===== config.mk =====
export PLATFORM = asap7
export DESIGN_NAME = fifo_wr_arbiter
export DESIGN_NICKNAME = d
export VERILOG_FILES = /design/src/rtl/fifo_arb_pkg.sv /design/src/rtl/fifo_wr_arbiter_rr_pick.sv /design/src/rtl/fifo_wr_arbiter.sv
export SDC_FILE = /design/constraint.sdc
export NUM_CORES = 1
export LEC_CHECK = 0
export ABC_AREA = 1
export ABC_CLOCK_PERIOD_IN_PS = 415
export BUFFER_PORTS_ARGS = -buffer_cell BUFx3_ASAP7_75t_R
export CAP_MARGIN = 20
export CORE_AREA = 0.5 0.5 6.8 8.6
export CORNER = WC
export CTS_CLUSTER_SIZE = 40
export DETAILED_ROUTE_END_ITERATION = 6
export DIE_AREA = 0 0 7.3 9.1
export PLACE_DENSITY = 0.86
export SYNTH_ARGS = -nofsm -noshare
export SYNTH_HDL_FRONTEND = slang
export SYNTH_SLANG_ARGS = --single-unit

===== constraint.sdc =====
# times in ps, capacitances in fF
create_clock -name clk_wr -period 415 [get_ports clk_wr]
set_input_delay 83 -clock clk_wr [delete_from_list [all_inputs] [get_ports clk_wr]]
set_output_delay 83 -clock clk_wr [all_outputs]
set_load 1 [all_outputs]

===== src/rtl/fifo_arb_pkg.sv =====
// Shared types and helpers for the FIFO-side round-robin arbiters.
package fifo_arb_pkg;

    typedef enum logic {
        ARB_IDLE  = 1'b0,
        ARB_BURST = 1'b1
    } arb_state_t;

    localparam logic [15:0] SAT_MAX    = 16'hFFFF;
    localparam int unsigned RR_MAX_REQ = 8;

    // First set bit of valid searching upward from last+1, modulo n (n <= 8).
    // Returns last when nothing is valid; callers gate with |valid.
    function automatic logic [2:0] rr_next_idx(
        input logic [7:0] valid,
        input logic [2:0] last,
        input logic [3:0] n
    );
        logic [2:0] res;
        logic [3:0] cand;
        logic       found;
        res   = last;
        found = 1'b0;
        for (int k = 1; k <= RR_MAX_REQ; k++) begin
            cand = {1'b0, last} + 4'(k);
            if (cand >= n) begin
                cand = cand - n;
            end
            if (!found && (4'(k) <= n) && valid[cand[2:0]]) begin
                res   = cand[2:0];
                found = 1'b1;
            end
        end
        return res;
    endfunction

endpackage


===== src/rtl/fifo_wr_arbiter_rr_pick.sv =====
// Combinational round-robin picker: one-hot and index of the next valid
// requester after last_owner. Usable by read- and write-side arbiters.
module rr_pick
    import fifo_arb_pkg::*;
#(
    parameter int N_REQ = 4,
    parameter int IDX_W = (N_REQ > 1) ? $clog2(N_REQ) : 1
) (
    input  logic [N_REQ-1:0] valid,
    input  logic [IDX_W-1:0] last_owner,
    output logic [N_REQ-1:0] onehot,
    output logic [IDX_W-1:0] idx,
    output logic             any
);

    logic [7:0] valid8;
    logic [2:0] pick3;

    always_comb begin
        valid8              = '0;
        valid8[N_REQ-1:0]   = valid;
        pick3               = rr_next_idx(valid8, 3'(last_owner), 4'(N_REQ));
        idx                 = pick3[IDX_W-1:0];
        any                 = |valid;
        onehot              = '0;
        if (any) begin
            onehot[idx] = 1'b1;
        end
    end

endmodule


===== src/rtl/fifo_wr_arbiter.sv =====
// Round-robin, burst-locked sharer of the dual-clock FIFO write port (clk_wr domain).
// Optional FIFO_WR_ARB_STATS_EN adds saturating beat_total / stall_cnt counters.
module fifo_wr_arbiter
    import fifo_arb_pkg::*;
#(
    parameter int N_REQ     = 4,
    parameter int WIDTH     = 8,
    parameter int MAX_BURST = 4
) (
    input  logic                   clk_wr,
    input  logic                   rst,
    input  logic                   chip_en,
    input  logic [N_REQ-1:0]       req_valid,
    input  logic [N_REQ-1:0]       req_last,
    input  logic [N_REQ*WIDTH-1:0] req_data,
    output logic [N_REQ-1:0]       req_ready,
    input  logic                   fifo_full,
    output logic                   fifo_we,
    output logic [WIDTH-1:0]       fifo_data,
    output logic [N_REQ-1:0]       grant,
    output logic                   busy
`ifdef FIFO_WR_ARB_STATS_EN
    ,
    output logic [15:0]            beat_total,
    output logic [15:0]            stall_cnt
`endif
);

    localparam int IDX_W = (N_REQ > 1) ? $clog2(N_REQ) : 1;
    localparam int BCW   = $clog2(MAX_BURST) + 1;

    // Handshake: a beat moves when req_valid[i] & req_ready[i]; ready never
    // depends on valid, only on the registered grant, fifo_full and chip_en.
    arb_state_t       state, state_n;
    logic [N_REQ-1:0] grant_n;
    logic [IDX_W-1:0] last_owner, last_owner_n;
    logic [IDX_W-1:0] owner_idx, owner_idx_n;
    logic [BCW-1:0]   beat_cnt, beat_cnt_n;

    logic [N_REQ-1:0] pick_onehot;
    logic [IDX_W-1:0] pick_idx;
    logic             pick_any;
    logic             own_valid;
    logic             own_last;
    logic             release_burst;

    rr_pick #(
        .N_REQ (N_REQ),
        .IDX_W (IDX_W)
    ) u_rr_pick (
        .valid      (req_valid),
        .last_owner (last_owner),
        .onehot     (pick_onehot),
        .idx        (pick_idx),
        .any        (pick_any)
    );

    assign own_valid     = req_valid[owner_idx];
    assign own_last      = req_last[owner_idx];
    assign release_burst = fifo_we && (own_last || (beat_cnt == BCW'(MAX_BURST - 1)));

    always_ff @(posedge clk_wr or posedge rst) begin
        if (rst) begin
            state      <= ARB_IDLE;
            grant      <= '0;
            last_owner <= IDX_W'(N_REQ - 1);
            owner_idx  <= '0;
            beat_cnt   <= '0;
        end else begin
            state      <= state_n;
            grant      <= grant_n;
            last_owner <= last_owner_n;
            owner_idx  <= owner_idx_n;
            beat_cnt   <= beat_cnt_n;
        end
    end

    always_comb begin
        state_n      = state;
        grant_n      = grant;
        last_owner_n = last_owner;
        owner_idx_n  = owner_idx;
        beat_cnt_n   = beat_cnt;
        if (chip_en) begin
            case (state)
                ARB_IDLE: begin
                    if (pick_any) begin
                        grant_n     = pick_onehot;
                        owner_idx_n = pick_idx;
                        beat_cnt_n  = '0;
                        state_n     = ARB_BURST;
                    end
                end
                ARB_BURST: begin
                    // The lock holds even while the owner drops valid.
                    if (fifo_we) begin
                        beat_cnt_n = beat_cnt + BCW'(1);
                    end
                    if (release_burst) begin
                        grant_n      = '0;
                        last_owner_n = owner_idx;
                        state_n      = ARB_IDLE;
                    end
                end
                default: state_n = ARB_IDLE;
            endcase
        end
    end

    always_comb begin
        busy      = (state == ARB_BURST);
        req_ready = grant & {N_REQ{~fifo_full & chip_en}};
        fifo_we   = |(req_valid & req_ready);
        fifo_data = '0;
        if (|grant) begin
            fifo_data = req_data[int'(owner_idx)*WIDTH +: WIDTH];
        end
    end

`ifdef FIFO_WR_ARB_STATS_EN
    always_ff @(posedge clk_wr or posedge rst) begin
        if (rst) begin
            beat_total <= '0;
            stall_cnt  <= '0;
        end else begin
            if (fifo_we && (beat_total != SAT_MAX)) begin
                beat_total <= beat_total + 16'd1;
            end
            if (chip_en && busy && own_valid && fifo_full && (stall_cnt != SAT_MAX)) begin
                stall_cnt <= stall_cnt + 16'd1;
            end
        end
    end
`endif

endmodule


==> metrics, run 1 <==
status=finished, violations left; violations in the final reports=setup timing; distinct cell type count of the synthesized netlist=29; maximum number of pins on one net before global-route repair=17; horizontal die dimension=7.30 um; number of non-filler instances in the completed layout=330; most frequent cell after synthesis=OAI21x1; placed cells=321; via count=1900; # clock sinks=12; vias in the first global route=1923; largest stage delay on the critical path=106 ps; area growth from synthesis to layout=43.4%; worst max-slew margin expressed relative to the limit=47.3%; Hold Worst Slack=54.9 ps; CTS Root Cell=BUFx2; arrival time at the worst endpoint=451 ps; Pleak=392 nW; share of the cycle needed by the critical path after routing=102%; Slew Limit Fails=0; cell row count=29; die height=9.10 um; Critical Path Slowest Stage Cell=DFFASRHQNx1; internal reg-to-reg setup slack=-8 ps; slack of the critical path=-7.67 ps; element type at the critical path end=register; mean number of vias per cell=5.76; maximum operating frequency=2370 MHz; measured slew at the worst slew-check pin=169 ps; H-tree level count=1; unrepaired setup endpoints after global routing=true; Post-route DRC=0; first-pass iteration count of the detailed router=2; count of input and output buffers=61; ports placed on the boundary=62; die area=66.4 sq um; overflow left after global routing=0; Power per Cell Area=8900 mW/mm^2; leading cell types by total area after synthesis=DFFASRHQNx1 21%, OAI21x1 17%, OA21x2 9.5%; fraction of registers with async set/reset=100%; First DRT Iteration DRCs=12; class of the tightest hold or removal check=input port to async pin; number of endpoints failing setup at the final stage=5; synthesized area divided by synthesized cell count=0.120 sq um; Post-Synthesis Cells=180; clock transition time at the flip-flop clock pins of the worst setup and hold paths=34 ps; count of warnings emitted by yosys=1; Layout Nets=318; critical path class=register to register; ratio of cells with drive above 1 in the final layout=51.1%; Initial Utilization=44.4%; half-perimeter wire length after detailed placement=393 um; Synth top cells by count=32 x OAI21x1, 20 x OA21x2, 19 x NAND2x1; Setup crit start kind=register; IR Drop Worst-Case VDD=1.78 mV; Ant. Diodes=0; Setup Slack @ Placement=-4.29 ps; largest fanout on the critical path=6; overall global routing resource usage=9.64%; Final GP Congestion=0.544; CP Data Required Time=444 ps; CTS max path bufs=2; Final Critical Period=423 ps; share of synthesized area occupied by flip-flops and latches=21.1%; first-pass GRT wire length=815 um; top flip-flop cell by instance count after synthesis=DFFASRHQNx1; proportion of netlist area held by the largest area contributor=21.1%; cell taking the most area after synthesis=DFFASRHQNx1; Hold Fails Final Rpt=0; number of violations of the max-capacitance limit=0; flip-flop and latch count after synthesis=12; area of the mapped netlist=21.6 sq um; core area=48.6 sq um; hold-fix buffers at CTS=0; DRT Wirelength=473 um; average wire length per cell after detail routing=1.43 um; Final Skew=5.49 ps; number of CTS-inserted buffers=3; most frequent CP cell=OAI21x1; Antenna Nets Post-Route=0; clock insertion delay at the later pin of the skew report=61 ps; clock tree from TritonCTS=built; CP cell instances=BUFx6f, BUFx3, NOR2x1, OAI21x1, NAND2x2, AO21x2, NAND2x2, INVx2, OAI21x1, OAI21x1
[final cells by class]
cell class / instances / area, sq um
repair buffers: 85 / 7.61
inverters: 25 / 1.27
fillers: 285 / 17.7
tie cells: 12 / 0.525
well taps: 58 / 1.69
multi-input cells: 135 / 15.1
clock buffers: 3 / 0.219
flip-flops and latches: 12 / 4.55
[cell families (layout without fill, tap and decap cells)]
group | Yosys count | count (layout) | share of synthesized area, %
compound gates | 72 | 72 | 37.2
xor+xnor | 3 | 3 | 2.30
buf+inv | 32 | 113 | 9.86
flops | 12 | 12 | 21.1
other cells | 1 | 12 | 0.203
simple gates | 60 | 60 | 29.3
[per-layer routing]
metal / vias up / part of all wire (%) / routed length, um / GRT usage, %
M1: 763 / - / - / -
M2: 1016 / 35 / 167 / 20.9
M3: 115 / 51 / 242 / 21.2
M4: 6 / 12 / 55 / 1.70
M5: 0 / 1.5 / 7 / 2.47
M6: 0 / 0 / 0 / 0
M7: - / 0 / 0 / 0
[state kept, by name (all words and copies together) (netlist names)]
name / count
beat_cnt: 3
busy: 1
last_owner: 2
grant: 4
owner_idx: 2
[power breakdown]
part           switching (mW)  internal, mW
combinational           0.116         0.101
clock                 0.00829       0.00580
sequential            0.00883        0.0344
total                   0.134         0.141
[cell usage in the layout, fill, tap and decap left out]
master,Yosys,layout
OAI22x1,2,2
OR2x2,2,2
AND3x1,2,2
XOR2x2,1,1
BUFx6f,0,3
AND4x1,1,1
XNOR2x2,1,1
TIEHIx1,1,12
NAND3x1,6,6
INVx1,17,15
DFFASRHQNx1,12,12
NAND2x2,2,4
AND2x2,5,5
NOR3x2,1,1
BUFx12f,2,1
NOR3x1,1,1
BUFx3,0,69
XOR2x1,1,1
NOR2x2,2,4
OR3x1,1,1
NOR2x1,16,14
AO21x2,1,1
OAI21x1,32,32
OA21x2,20,20
NAND2x1,19,17
AOI21x1,13,13
AND2x4,2,2
AO21x1,4,4
INVx4,0,1
INVx2,8,9
BUFx2,4,15
[worst max-delay path, delay by kind of cell, from the launching register on]
family / cells / cell delay [ps]
AOI/OAI and AO/OA: 4 / 114
DFF: 1 / 106
buffers and inverters: 3 / 89
and+or+nand+nor: 3 / 79
[worst paths after layout]
path	startpoint	to	cells past startpoint
min in group clk_wr	chip_en	busy$_DFFE_PP0P_	3
hold reg to reg	beat_cnt[0]$_DFFE_PP0P_	beat_cnt[0]$_DFFE_PP0P_	1
setup reg to reg	last_owner[0]$_DFFE_PP1P_	grant[2]$_DFFE_PP0P_	10
hold / removal	rst	owner_idx[1]$_DFFE_PP0P_	2
setup / recovery	last_owner[0]$_DFFE_PP1P_	grant[2]$_DFFE_PP0P_	10
max in group asynchronous	rst	last_owner[1]$_DFFE_PP1P_	2
[metrics by stage]
stage | instance area [sq um] | setup TNS, ps | util, % | power, mW
after global routing | 31.0 | -153 | 63.7 | 0.288
after detailed placement | 29.6 | -12.0 | 60.8 | 0.243
final | 31.0 | -25.8 | 63.7 | 0.275
after floorplan | 22.1 | -7.77 | - | 0.211
after CTS | 30.9 | -28.6 | 63.4 | 0.275
after global placement | 29.6 | -0.661 | 60.8 | 0.240
[repair_timing]
action                     4_1_cts  5_1_grt
setup endpoints to repair       13       13
hold endpoints to repair         0        0
resized for setup               20        2
pin swaps                        7        9
setup buffers                    4        1
gates cloned                     1        0
(Power assumes the default switching activity.)
==> inputs of run 2 (changes only) <==
- ABC_AREA: 1 -> default
- CORE_AREA: 0.5 0.5 6.8 8.6 -> 0.5 0.5 6.2 7.8
- DIE_AREA: 0 0 7.3 9.1 -> 0 0 6.7 8.3
- PLACE_DENSITY: 0.86 -> 0.88
==> run 2 against run 1 <==
The run still ends with setup timing unresolved. Core utilization decreased by 1.4 points. Clock skew decreased by 1.3 ps. Non-clock buffer count decreased by 10.
==> metrics, run 2 <==
status=finished, violations left; violations in the final reports=setup timing; share of the core filled with cells=62.3% (-1.4 points); mean number of vias per cell=5.81 (+0.94%); routed length on M4=43 um (-22%); CTS Root Cell=BUFx2; die area=55.6 sq um (-16%); CP Data Required Time=332 ps (-112 ps); worst max-slew margin expressed relative to the limit=46.3% (-0.94 points); registers with the highest flip-flop counts=grant: 4 flops, beat_cnt: 3 flops; Final GP Congestion=0.479 (-12%); DRT Wirelength=388 um (-18%); average wire length per cell after detail routing=1.43 um (-0.11%); vias in the first global route=1508 (-22%); internal reg-to-reg setup slack=-7 ps (about the same); arrival time at the worst endpoint=390 ps (-61 ps); cell taking the most area after synthesis=DFFASRHQNx1; most frequent cell after synthesis=AO21x1; largest fanout on the critical path=9 (+3); Layout Nets=265 (-17%); first-pass GRT wire length=620 um (-24%); fraction of registers with async set/reset=100% (unchanged); synthesized area divided by synthesized cell count=0.118 sq um (-1.9%); maximum number of pins on one net before global-route repair=19 (+2); Ant. Diodes=0 (unchanged); Power per Cell Area=10100 mW/mm^2 (+14%); leading cell types by total area after synthesis=DFFASRHQNx1 27%, AO21x1 11%, AND2x2 8.2%; M2 wire length=120 um (-28%); number of non-filler instances in the completed layout=271 (-18%); Synth top cells by count=21 x AO21x1, 16 x AND2x2, 13 x BUFx2; top flip-flop cell by instance count after synthesis=DFFASRHQNx1; max reg flops=4 (unchanged); Setup crit start kind=register; Hold Fails Final Rpt=0 (unchanged); Final Critical Period=473 ps (+50.2 ps); share of the cycle needed by the critical path after routing=114% (+12 points); hold-fix buffers at CTS=0 (unchanged); most common cell after layout, fill and taps aside=BUFx3; Pleak=308 nW (-21%); count of input and output buffers=61 (unchanged); Final Skew=4.23 ps (-1.26 ps); ratio of cells with drive above 1 in the final layout=58.9% (+7.8 points); share of synthesized area occupied by flip-flops and latches=26.7% (+5.6 points); overall global routing resource usage=8.73% (-0.92 points); R2R Path End=grant[0]$_DFFE_PP0P_; Antenna Nets Post-Route=0 (unchanged); half-perimeter wire length after detailed placement=320 um (-19%); via count=1575 (-17%); die height=8.30 um (-8.8%); most frequent cells in the layout=61 x BUFx3, 21 x AO21x1, 16 x AND2x2; area growth from synthesis to layout=44.1%; # clock sinks=12 (unchanged); unrepaired setup endpoints after global routing=true; Post-route DRC=0 (unchanged); depth of the worst register-to-register path=8 (-2); clock tree from TritonCTS=built; Slew Limit Fails=0 (unchanged); proportion of netlist area held by the largest area contributor=26.7% (+5.6 points); core area=39.4 sq um (-19%); Post-Synthesis Cells=145 (-19%); area of the mapped netlist=17.0 sq um (-21%); First DRT Iteration DRCs=20 (+8); distinct cell type count of the synthesized netlist=27 (-6.9%); slack of the critical path=-57.9 ps (-50.2 ps); placed cells=260 (-19%); ports placed on the boundary=62 (unchanged); overflow left after global routing=0 (unchanged); critical path class=register to primary output; IR Drop Worst-Case VDD=5.26 mV (+200%); clock insertion delay at the later pin of the skew report=60 ps (about the same); element type at the critical path end=primary output; number of endpoints failing setup at the final stage=13 (+8); number of CTS-inserted buffers=3 (unchanged); H-tree level count=1 (unchanged); cell row count=26 (-10%); total power draw=0.248 mW (-9.9%); horizontal die dimension=6.70 um (-8.2%); R2R Path Start=owner_idx[0]$_DFFE_PP0P_; measured slew at the worst slew-check pin=172 ps (+3.00 ps); flip-flop and latch count after synthesis=12 (unchanged); first-pass iteration count of the detailed router=2 (unchanged); class of the tightest hold or removal check=input port to async pin; maximum operating frequency=2110 MHz (-11%); number of violations of the max-capacitance limit=0 (unchanged); Reg with most FFs=grant; Initial Utilization=43.2% (-1.1 points); count of warnings emitted by yosys=1 (unchanged); M3 Wirelength=206 um (-15%); clock transition time at the flip-flop clock pins of the worst setup and hold paths=32 ps (-2 ps); CTS max path bufs=2 (unchanged)
-- run 2: what timing repair did --
action | 4_1_cts | 5_1_grt
setup endpoints to repair | 8 | 15
setup buffers | 4 | 4
pin swaps | 6 | 3
resized for setup | 5 | 0
-- run 2: cell families (layout without fill, tap and decap cells) --
group	Yosys count	in the layout	synth area share, %
AO/OA/AOI/OAI	55	55	35.2
XOR/XNOR	1	1	0.941
buffers and inverters	30	93	12.4
AND/OR/NAND/NOR	46	46	24.6
other	1	12	0.257
flip-flops	12	12	26.7
-- run 2: layout make-up --
cell class	instances	area, sq um
sequential	12	4.55
inverter	15	0.758
tie	12	0.525
tap	52	1.52
fill	217	14.9
timing repair buffer	75	6.65
clock buffer	3	0.219
multi-input combinational	102	10.3
-- run 2: worst max path at each step --
stage,from,endpoint,cells after the start
2_1_floorplan,owner_idx[0]$_DFFE_PP0P_,fifo_data[0],6
3_3_place_gp,owner_idx[0]$_DFFE_PP0P_,fifo_data[2],6
3_5_place_dp,owner_idx[0]$_DFFE_PP0P_,grant[2]$_DFFE_PP0P_,6
4_1_cts,owner_idx[0]$_DFFE_PP0P_,fifo_data[0],6
5_1_grt,owner_idx[0]$_DFFE_PP0P_,fifo_data[7],6
6_report,owner_idx[0]$_DFFE_PP0P_,fifo_data[0],6
-- run 2: metal layers --
| layer | track usage (%) | vias to the layer above | part of all wire [%] |
|---|---|---|---|
| M3 | 20.3 | 92 | 53 |
| M1 | - | 635 | - |
| M4 | 2.20 | 34 | 11 |
| M7 | 0 | - | 0 |
| M5 | 2.31 | 0 | 4.4 |
| M6 | 0 | 0 | 0 |
| M2 | 16.8 | 814 | 31 |
-- run 2: per-stage QoR --
step	hold slack [ps]	area (sq um)	setup TNS, ps	setup slack, ps
6_report	58.6	24.6	-464	-57.9
5_1_grt	59.3	24.6	-659	-69.6
4_1_cts	57.4	24.3	-468	-59.2
3_5_place_dp	88.8	23.6	0	7.37
3_3_place_gp	89.3	23.6	0	13.1
2_1_floorplan	85.0	17.5	0	2.10
-- run 2: critical path: stages (launching register included) --
cell and delay, ps:
DFFASRHQNx1 107, BUFx6f 43, AND2x2 32, AO21x1 33, OR2x2 34, OA211x2 52
BUFx3 29
-- run 2: power breakdown --
part	internal (mW)	leakage [nW]	switching, mW
sequential	0.0407	28.4	0.0128
clock	0.00579	2.83	0.00807
combinational	0.109	277	0.0717
==> inputs of run 3 (changes only) <==
- RECOVER_POWER: default -> 50
==> run 3 against run 2 <==
Critical endpoint unchanged. Core utilization is 0.074 points lower. Critical path type unchanged. Routed wire length stayed put. Sequential share of layout area hardly changed. Power is 0.14% lower. Largest power group unchanged. The run still ends with setup timing unresolved. Setup slack stayed put. Global-route usage stayed put. Maximum frequency stayed put. Combinational power hardly changed. Sequential power hardly changed. Clock-buffer cell count stayed put.
==> metrics, run 3 (synthesis gave the netlist of run 2 again) <==
# clock sinks=12 (unchanged); critical path class=register to primary output; die area=55.6 sq um (unchanged); Layout Nets=265 (unchanged); count of input and output buffers=61 (unchanged); DRT Wirelength=388 um (unchanged); registers with the highest flip-flop counts=grant: 4 flops, beat_cnt: 3 flops; element type at the critical path end=primary output; maximum operating frequency=2110 MHz (unchanged); violations in the final reports=setup timing; horizontal die dimension=6.70 um (unchanged); unrepaired setup endpoints after global routing=true; Internal Pwr Total=0.155 mW (about the same); ratio of cells with drive above 1 in the final layout=58.4% (-0.46 points); H-tree level count=1 (unchanged); number of CTS-inserted buffers=3 (unchanged); fraction of power spent switching nets=37.3% (-0.037 points); overflow left after global routing=0 (unchanged); Final Skew=4.23 ps (unchanged); maximum number of pins on one net before global-route repair=19 (unchanged); number of violations of the max-capacitance limit=0 (unchanged); placed cells=260 (unchanged); Final GP Congestion=0.479 (unchanged); via count=1575 (unchanged); worst max-slew margin expressed relative to the limit=46.3% (about the same); mean number of vias per cell=5.81 (unchanged); Reg with most FFs=grant; share of the cycle needed by the critical path after routing=114% (unchanged); core area=39.4 sq um (unchanged); average wire length per cell after detail routing=1.43 um (unchanged); area growth from synthesis to layout=43.9%; ports placed on the boundary=62 (unchanged); Setup crit start kind=register; cell area after placement=23.6 sq um (unchanged); Initial Utilization=43.2% (unchanged); Final Critical Period=473 ps (unchanged); die height=8.30 um (unchanged); CTS Root Cell=BUFx2; vias in the first global route=1508 (unchanged); first-pass iteration count of the detailed router=2 (unchanged); number of endpoints failing setup at the final stage=13 (unchanged); most frequent cells in the layout=60 x BUFx3, 21 x AO21x1, 16 x AND2x2; clock insertion delay at the later pin of the skew report=60 ps (about the same); max reg flops=4 (unchanged); First DRT Iteration DRCs=20 (unchanged); combinational group share of total power=72.9% (about the same); CTS max path bufs=2 (unchanged); status=finished, violations left; Antenna Nets Post-Route=0 (unchanged); cell row count=26 (unchanged); Ant. Diodes=0 (unchanged); clock tree from TritonCTS=built; final standard cell area without fillers=24.5 sq um (-0.12%); largest fanout on the critical path=9 (unchanged); clock transition time at the flip-flop clock pins of the worst setup and hold paths=32 ps (about the same); internal reg-to-reg setup slack=-7 ps (about the same); Power per Cell Area=10100 mW/mm^2 (about the same); IR Drop Worst-Case VDD=5.26 mV (about the same); number of non-filler instances in the completed layout=271 (unchanged); Post-route DRC=0 (unchanged); half-perimeter wire length after detailed placement=320 um (unchanged); measured slew at the worst slew-check pin=172 ps (+0.00299 ps); overall global routing resource usage=8.73% (unchanged); class of the tightest hold or removal check=input port to async pin; arrival time at the worst endpoint=390 ps (about the same); Pleak=307 nW (-0.40%); slack of the critical path=-57.9 ps (unchanged); switching pwr=0.0924 mW (-0.24%); share of total power in the clock network=5.6% (about the same); first-pass GRT wire length=620 um (unchanged); Hold Fails Final Rpt=0 (unchanged); Slew Limit Fails=0 (unchanged); most common cell after layout, fill and taps aside=BUFx3; Seq pwr share=21.5% (about the same); CP Data Required Time=332 ps (about the same)
run 3: cell count changes in the layout (fill, tap and decap cells not counted):
cell,previous run,this run
BUFx3,61,60
BUFx2,13,14
INVx1,9,10
INVx2,5,4
run 3: worst paths after layout:
kind | start | end | cells after the start
setup / recovery | owner_idx[0]$_DFFE_PP0P_ | fifo_data[0] | 6
hold / removal | rst | grant[0]$_DFFE_PP0P_ | 2
setup reg to reg | owner_idx[0]$_DFFE_PP0P_ | grant[0]$_DFFE_PP0P_ | 8
hold reg to reg | grant[0]$_DFFE_PP0P_ | grant[0]$_DFFE_PP0P_ | 1
max in group asynchronous | rst | last_owner[0]$_DFFE_PP1P_ | 2
min in group clk_wr | chip_en | busy$_DFFE_PP0P_ | 3
run 3: routing by layer:
metal  vias to the layer above  GRT usage (%)  wire length, um
M5                           0           2.31               17
M6                           0              0                0
M4                          34           2.20               43
M2                         814           16.8              120
M1                         635              -                -
M3                          92           20.3              206
M7                           -              0                0
run 3: final cells by class:
| cell class | instances | area (sq um) |
|---|---|---|
| inverter | 15 | 0.744 |
| tap | 52 | 1.52 |
| timing repair buffer | 75 | 6.63 |
| fill | 219 | 14.9 |
| sequential | 12 | 4.55 |
| clock buffer | 3 | 0.219 |
| tie | 12 | 0.525 |
| multi-input combinational | 102 | 10.3 |
run 3: repair_timing:
item,4_1_cts,5_1_grt
setup endpoints to repair,8,15
endpoints found under the hold margin,0,0
resized for setup,5,0
setup buffers,4,4
hold buffers,0,0
pin swaps,6,3
run 3: critical path, stage by stage, from the launching register on:
cell         delay [ps]
DFFASRHQNx1         107
BUFx6f               43
AND2x2               32
AO21x1               33
OR2x2                34
OA211x2              52
BUFx3                29
run 3: metrics by stage:
stage | hold slack, ps | setup TNS (ps) | setup slack (ps) | power (mW) | util, %
2_1_floorplan | 85.0 | 0 | 2.10 | 0.189 | -
3_3_place_gp | 89.3 | 0 | 13.1 | 0.218 | 59.9
3_5_place_dp | 88.8 | 0 | 7.37 | 0.220 | 59.9
4_1_cts | 57.4 | -468 | -59.2 | 0.241 | 61.5
5_1_grt | 61.6 | -659 | -69.6 | 0.258 | 62.2
6_report | 60.8 | -464 | -57.9 | 0.248 | 62.2
run 3: power groups by stage:
stage                     clock network, mW  logic, mW  registers, mW
final                                0.0139      0.181         0.0533
after floorplan                           0      0.138         0.0511
after CTS                            0.0140      0.174         0.0533
after detailed placement                  0      0.166         0.0539
after global routing                 0.0151      0.189         0.0542
after global placement                    0      0.165         0.0537
